[config.mk]
export PLATFORM = asap7
export DESIGN_NAME = ej32_xalu
export DESIGN_NICKNAME = d
export VERILOG_FILES = /design/src/rtl/ej32_pkg.sv /design/src/rtl/ej32_div_seq.sv /design/src/rtl/ej32_xalu.sv
export SDC_FILE = /design/constraint.sdc
export NUM_CORES = 2
export LEC_CHECK = 0
export BUFFER_PORTS_ARGS = -buffer_cell BUFx3_ASAP7_75t_R
export CORE_ASPECT_RATIO = 0.9
export CORE_MARGIN = 1.5
export CORE_UTILIZATION = 50
export CORNER = BC
export CTS_BUF_LIST = BUFx4_ASAP7_75t_R BUFx8_ASAP7_75t_R BUFx16f_ASAP7_75t_R
export DETAILED_ROUTE_END_ITERATION = 10
export GPL_TIMING_DRIVEN = 1
export PLACE_DENSITY = 0.78
export SETUP_SLACK_MARGIN = 10.0
export SYNTH_ARGS = -nofsm -noshare
export SYNTH_HDL_FRONTEND = slang
export SYNTH_SLANG_ARGS = --single-unit
[constraint.sdc]
# times in ps, capacitances in fF
create_clock -name i_clk -period 1112 [get_ports i_clk]
set_input_delay 111.2 -clock i_clk [delete_from_list [all_inputs] [get_ports i_clk]]
set_output_delay 111.2 -clock i_clk [all_outputs]
set_load 3 [all_outputs]
[src/rtl/ej32_pkg.sv]
// Shared types for the eJ32 extended ALU: word/double-word types, shift-amount type
// and the divider state encoding.
package ej32_pkg;

    localparam int unsigned DSZ = 32;
    localparam int unsigned SHW = $clog2(DSZ);

    typedef logic [DSZ-1:0]   DU;
    typedef logic [2*DSZ-1:0] DU2;
    typedef logic [SHW-1:0]   SH;

    typedef enum logic [1:0] {
        START = 2'd0,
        RUN   = 2'd1,
        DONE  = 2'd2
    } div_state_e;

endpackage

[src/rtl/ej32_div_seq.sv]
// Sequential signed divider with Java idiv/irem semantics: restoring shift-subtract,
// one quotient bit per clock, operands latched in START.
module ej32_div_seq
    import ej32_pkg::*;
(
    input  logic i_clk,
    input  logic i_rst_n,
    input  DU    i_x,
    input  DU    i_y,
    output logic o_busy,
    output logic o_dbz,
    output DU    o_q,
    output DU    o_r
);

    div_state_e    r_state, w_state_nxt;
    logic [SHW-1:0] r_cnt, w_cnt_nxt;
    DU             r_rem, w_rem_nxt;
    DU             r_quo, w_quo_nxt;
    DU             r_dvs, w_dvs_nxt;
    logic          r_sgn_q, w_sgn_q_nxt;
    logic          r_sgn_r, w_sgn_r_nxt;
    DU             r_q, w_q_nxt;
    DU             r_r, w_r_nxt;
    logic          r_dbz, w_dbz_nxt;

    logic [DSZ:0]  w_sh;
    DU             w_sub;
    logic          w_ge;
    DU             w_rem_step;
    DU             w_quo_step;

    // r_quo starts as |x| and shifts left; its MSB feeds the partial remainder while the
    // new quotient bit enters at the LSB.
    assign w_sh       = {r_rem, r_quo[DSZ-1]};
    assign w_ge       = (w_sh >= {1'b0, r_dvs});
    assign w_sub      = w_sh[DSZ-1:0] - r_dvs;
    assign w_rem_step = w_ge ? w_sub : w_sh[DSZ-1:0];
    assign w_quo_step = {r_quo[DSZ-2:0], w_ge};

    always_comb begin
        w_state_nxt = r_state;
        w_cnt_nxt   = r_cnt;
        w_rem_nxt   = r_rem;
        w_quo_nxt   = r_quo;
        w_dvs_nxt   = r_dvs;
        w_sgn_q_nxt = r_sgn_q;
        w_sgn_r_nxt = r_sgn_r;
        w_q_nxt     = r_q;
        w_r_nxt     = r_r;
        w_dbz_nxt   = r_dbz;
        unique case (r_state)
            START: begin
                w_quo_nxt   = i_x[DSZ-1] ? -i_x : i_x;
                w_dvs_nxt   = i_y[DSZ-1] ? -i_y : i_y;
                w_rem_nxt   = '0;
                w_cnt_nxt   = '0;
                w_sgn_q_nxt = i_x[DSZ-1] ^ i_y[DSZ-1];
                w_sgn_r_nxt = i_x[DSZ-1];
                if (i_y == '0) begin
                    w_dbz_nxt   = 1'b1;
                    w_q_nxt     = '0;
                    w_r_nxt     = i_x;
                    w_state_nxt = DONE;
                end else begin
                    w_state_nxt = RUN;
                end
            end
            RUN: begin
                w_rem_nxt = w_rem_step;
                w_quo_nxt = w_quo_step;
                w_cnt_nxt = r_cnt + 1'b1;
                // Signs are applied on the final step so busy drops after DSZ+1 edges.
                if (r_cnt == SHW'(DSZ - 1)) begin
                    w_q_nxt     = r_sgn_q ? -w_quo_step : w_quo_step;
                    w_r_nxt     = r_sgn_r ? -w_rem_step : w_rem_step;
                    w_state_nxt = DONE;
                end
            end
            DONE: begin
                w_state_nxt = DONE;
            end
            default: begin
                w_state_nxt = START;
            end
        endcase
    end

    always_ff @(posedge i_clk or negedge i_rst_n) begin
        if (!i_rst_n) begin
            r_state <= START;
            r_cnt   <= '0;
            r_rem   <= '0;
            r_quo   <= '0;
            r_dvs   <= '0;
            r_sgn_q <= 1'b0;
            r_sgn_r <= 1'b0;
            r_q     <= '0;
            r_r     <= '0;
            r_dbz   <= 1'b0;
        end else begin
            r_state <= w_state_nxt;
            r_cnt   <= w_cnt_nxt;
            r_rem   <= w_rem_nxt;
            r_quo   <= w_quo_nxt;
            r_dvs   <= w_dvs_nxt;
            r_sgn_q <= w_sgn_q_nxt;
            r_sgn_r <= w_sgn_r_nxt;
            r_q     <= w_q_nxt;
            r_r     <= w_r_nxt;
            r_dbz   <= w_dbz_nxt;
        end
    end

    assign o_busy = (r_state != DONE);
    assign o_dbz  = r_dbz;
    assign o_q    = r_q;
    assign o_r    = r_r;

endmodule

[src/rtl/ej32_xalu.sv]
// eJ32 extended ALU: sequential idiv/irem, combinational imul and ishl/ishr.
// Multiplier and shifter are independent of clock and reset.
module ej32_xalu
    import ej32_pkg::*;
(
    input  logic i_clk,
    input  logic i_rst_n,
    input  DU    i_x,
    input  DU    i_y,
    output logic o_busy,
    output logic o_dbz,
    output DU    o_q,
    output DU    o_r,
    input  DU    i_a,
    input  DU    i_b,
    output DU2   o_mul_r,
    input  DU    i_d,
    input  logic i_dir,
    input  SH    i_bits,
    output DU    o_sht_r
);

    DU2 w_a_ext;
    DU2 w_b_ext;
    DU  w_shl;
    DU  w_sar;

    ej32_div_seq u_div (
        .i_clk   (i_clk),
        .i_rst_n (i_rst_n),
        .i_x     (i_x),
        .i_y     (i_y),
        .o_busy  (o_busy),
        .o_dbz   (o_dbz),
        .o_q     (o_q),
        .o_r     (o_r)
    );

    // Sign-extended operands make the truncated unsigned product the signed full product.
    assign w_a_ext = {{DSZ{i_a[DSZ-1]}}, i_a};
    assign w_b_ext = {{DSZ{i_b[DSZ-1]}}, i_b};
    assign o_mul_r = w_a_ext * w_b_ext;

    assign w_shl   = i_d << i_bits;
    assign w_sar   = DU'($signed(i_d) >>> i_bits);
    assign o_sht_r = i_dir ? w_sar : w_shl;

endmodule

==> run_summary.xml <==
<?xml version="1.0" encoding="UTF-8"?>
<metrics>
  <group name="run_status">
    <metric name="status" unit="">completed</metric>
  </group>
  <group name="min_path">
    <metric name="hold_path.class" unit="">reg2reg</metric>
  </group>
  <group name="synthesis">
    <metric name="syn-mean-instance-area" unit="µm²">0.107</metric>
    <metric name="post_synth_inst_count" unit="">7282</metric>
    <metric name="synth_top_cells_by_area" unit="">FAx1_ASAP7_75t_R, AND2x2_ASAP7_75t_R, INVx1_ASAP7_75t_R</metric>
    <metric name="synth_seq_cells" unit="">170</metric>
    <metric name="share_of_async_settable_or_async_resettable_flops_after_synthesis" unit="%">100</metric>
    <metric name="seq_area_frac_synth" unit="%">8.31</metric>
    <metric name="ys_types" unit="">40</metric>
    <metric name="synth_top_cell_area_share" unit="%">27.0</metric>
    <metric name="dominant_register_cell_in_the_synthesized_netlist" unit="">DFFASRHQNx1_ASAP7_75t_R</metric>
    <metric name="yosys_warnings" unit="">1</metric>
    <metric name="netlist.top_cell.by_area" unit="">FAx1_ASAP7_75t_R</metric>
    <metric name="synth.cell_area" unit="µm²">776</metric>
  </group>
  <group name="placement">
    <metric name="finalWeightedCongestion" unit="">0.621</metric>
    <metric name="io_buf_count" unit="">329</metric>
    <metric name="dp_hpwl" unit="µm">15300</metric>
  </group>
  <group name="final_layout">
    <metric name="post_route_cells_drive_above_1_share" unit="%">34.9</metric>
    <metric name="fillerInstances" unit="">7753</metric>
    <metric name="commonest_cells_after_routing_fill_and_taps_aside" unit="">INVx1_ASAP7_75t_R, AND2x2_ASAP7_75t_R, FAx1_ASAP7_75t_R</metric>
    <metric name="design.final.nets" unit="">8627</metric>
    <metric name="layout-area-overhead-vs-synth" unit="%">3.44</metric>
    <metric name="layout_commonest_cell" unit="">INVx1_ASAP7_75t_R</metric>
    <metric name="antennaDiodeCount" unit="">0</metric>
    <metric name="multi_input_area" unit="µm²">590</metric>
    <metric name="register_area" unit="µm²">64.4</metric>
  </group>
  <group name="timing">
    <metric name="fin_setup_tns" unit="ps">0</metric>
    <metric name="setup_violations" unit="">0</metric>
    <metric name="fmax" unit="MHz">984</metric>
    <metric name="drv_slew" unit="">0</metric>
    <metric name="hold_violations" unit="">0</metric>
    <metric name="grt_setup_unrepaired" unit="">false</metric>
    <metric name="max-slew-margin-rel" unit="%">11.0</metric>
    <metric name="finalWorstPathRequiredPeriod" unit="ps">1017</metric>
    <metric name="worst_slew_pin_slew" unit="ps">285</metric>
    <metric name="timing.final.crit_share" unit="%">91.4</metric>
    <metric name="timing.clock.skew" unit="ps">5.30</metric>
  </group>
  <group name="critical_path">
    <metric name="timing.critical_path.arrival" unit="ps">905</metric>
    <metric name="cp_max_fo" unit="">14</metric>
    <metric name="timing.setup.critical_path_class" unit="">in2out</metric>
    <metric name="cp-start-kind" unit="">input port</metric>
    <metric name="critical_path_required" unit="ps">1001</metric>
    <metric name="critPathCaptureType" unit="">output pin</metric>
  </group>
  <group name="clocking">
    <metric name="post-cts-setup-buffers" unit="">0</metric>
    <metric name="htree_num_levels" unit="">4</metric>
    <metric name="cts_buffers" unit="">25</metric>
    <metric name="cts-root-to-sink-buffers" unit="">3</metric>
    <metric name="number_of_hold_buffers_added_after_cts" unit="">0</metric>
    <metric name="post_cts_resized" unit="">0</metric>
    <metric name="cts_tree" unit="">done</metric>
    <metric name="cts.root.buffer_cell" unit="">BUFx8_ASAP7_75t_R</metric>
    <metric name="clock_latency" unit="ps">66</metric>
    <metric name="worst_setup_hold_path_clk_slew" unit="ps">12</metric>
    <metric name="clock_sink_count" unit="">170</metric>
  </group>
  <group name="detailed_routing">
    <metric name="ant_nets" unit="">0</metric>
    <metric name="viasPerCell" unit="">7.35</metric>
    <metric name="drt_wl_total" unit="µm">18700</metric>
    <metric name="detail_route.wl_per_cell" unit="µm">2.40</metric>
    <metric name="firstDrtPassIters" unit="">5</metric>
    <metric name="drt_iter0_drc" unit="">1606</metric>
    <metric name="vias" unit="">57237</metric>
    <metric name="drcViolationCount" unit="">0</metric>
  </group>
  <group name="die">
    <metric name="core_region_area" unit="µm²">1530</metric>
    <metric name="std_cell_rows" unit="">137</metric>
    <metric name="die_h" unit="µm">40.4</metric>
    <metric name="ios" unit="">330</metric>
    <metric name="die_area" unit="µm²">1800</metric>
    <metric name="horizontal_die_dimension" unit="µm">44.5</metric>
    <metric name="floorplan.initialDensity" unit="%">50.6</metric>
  </group>
  <group name="global_routing">
    <metric name="overflow" unit="">0</metric>
    <metric name="gr-usage-m4" unit="%">5.39</metric>
    <metric name="gr-usage-all-layers" unit="%">12.5</metric>
    <metric name="grt_first_pass_wirelength" unit="µm">29300</metric>
    <metric name="grt_max_degree" unit="">124</metric>
    <metric name="m2_usage" unit="%">32.1</metric>
    <metric name="number_of_global_route_vias_before_repair" unit="">54008</metric>
    <metric name="grt_busiest_layer" unit="">M2</metric>
    <metric name="m3_layer_usage_reported_by_global_route" unit="%">22.6</metric>
  </group>
  <group name="job">
    <metric name="drv.max_cap_violation_count" unit="">0</metric>
  </group>
</metrics>
==> Yosys cell counts, drive strengths merged, types with 3 or more instances <==
master and instances:
NAND2 320, OA31 12, OR3 89, OA21 208, AND5 12, AND3 133
NOR3 11, XOR2 161, FA 1025, AND4 28, AO221 28, OR4 13
NOR2 150, OA22 3, AO22 42, OAI22 43, OR2 112, AOI221 8
AOI21 67, AO31 4, NAND3 6, AO21 312, AOI211 9, AOI22 5
OR5 8, DFFASRHQN 170, OAI21 81, OA211 96, MAJ 128, AO32 29
XNOR2 347, INV 2084, AND2 1127, BUF 407
==> cells by family after synthesis <==
kind of cell | Yosys count | synth area share, %
compound gates | 950 | 13.5
xor+xnor | 508 | 10.5
fa+ha+maj | 1153 | 29.1
buf+inv | 2491 | 15.6
flops | 170 | 8.31
other cells | 1 | 0.00564
simple gates | 2009 | 23.0
==> routing by layer <==
metal	up-vias	wire, µm
M1	19274	-
M3	5514	8160
M4	369	3820
M2	32076	6240
M7	-	0
M6	0	3
M5	4	440
==> area by class of cell <==
cell class                 instances  area share [%]
sequential                       170            8.03
timing repair buffer             363            4.02
tie                              170           0.927
inverter                        2084            11.4
multi-input combinational       4620            73.6
tap                              343            1.25
clock buffer                      33           0.829
==> critical path, cell delays in order <==
cell and delay [ps]:
BUFx3_ASAP7_75t_R 19, BUFx3_ASAP7_75t_R 27, XNOR2x2_ASAP7_75t_R 24, XNOR2x2_ASAP7_75t_R 25, AND2x2_ASAP7_75t_R 26, AO21x1_ASAP7_75t_R 19, AO32x1_ASAP7_75t_R 26, AO21x1_ASAP7_75t_R 24
NOR2x1_ASAP7_75t_R 14, AO21x1_ASAP7_75t_R 15, XOR2x2_ASAP7_75t_R 23, INVx1_ASAP7_75t_R 67, FAx1_ASAP7_75t_R 54, INVx1_ASAP7_75t_R 17, FAx1_ASAP7_75t_R 34, INVx1_ASAP7_75t_R 15
FAx1_ASAP7_75t_R 31, INVx1_ASAP7_75t_R 14, FAx1_ASAP7_75t_R 114, XOR2x2_ASAP7_75t_R 51, AND2x2_ASAP7_75t_R 20, NAND3x1_ASAP7_75t_R 12, OR3x1_ASAP7_75t_R 26, AND3x1_ASAP7_75t_R 14
AO221x1_ASAP7_75t_R 21, OR3x1_ASAP7_75t_R 22, BUFx3_ASAP7_75t_R 16
==> final timing paths <==
check / from / to / slack [ps] / depth (start not counted)
worst max-delay path: i_b[10] / o_mul_r[61] / 95 / 27
worst min-delay path: u_div.o_dbz / u_div.o_dbz / 37 / 1
worst max register to register: u_div.r_quo[31] / u_div.o_r[31] / 462 / 18
worst min register to register: u_div.o_dbz / u_div.o_dbz / 37 / 1
max in group asynchronous: i_rst_n / u_div.o_q[15] / 913 / 3
min in group asynchronous: i_rst_n / u_div.r_rem[27] / 57 / 1
==> state kept, by name (all words and copies together), names as in the netlist <==
signal         flops
u_div.o_r         32
u_div.r_cnt        5
u_div.r_quo       32
u_div.r_dvs       32
u_div.o_dbz        1
u_div.r_sgn_r      1
u_div.r_state      2
u_div.r_rem       32
u_div.o_q         32
u_div.r_sgn_q      1
==> per-stage QoR <==
| step | instance area [µm²] | std cells | utilization, % | hold slack [ps] | worst slack, ps |
|---|---|---|---|---|---|
| floorplan | 783 | 7451 | - | 35.9 | 96.9 |
| global placement | 795 | 7745 | 51.8 | 37.0 | 24.7 |
| detailed placement | 795 | 7746 | 51.8 | 37.2 | 15.3 |
| CTS | 802 | 7779 | 52.3 | 37.5 | 15.0 |
| global route | 802 | 7783 | 52.3 | 39.1 | 66.0 |
| finish | 802 | 7783 | 52.3 | 37.2 | 95.5 |
Power is not shown: default switching activity piles up to over one toggle a cycle in this logic, so the estimate is an artifact.
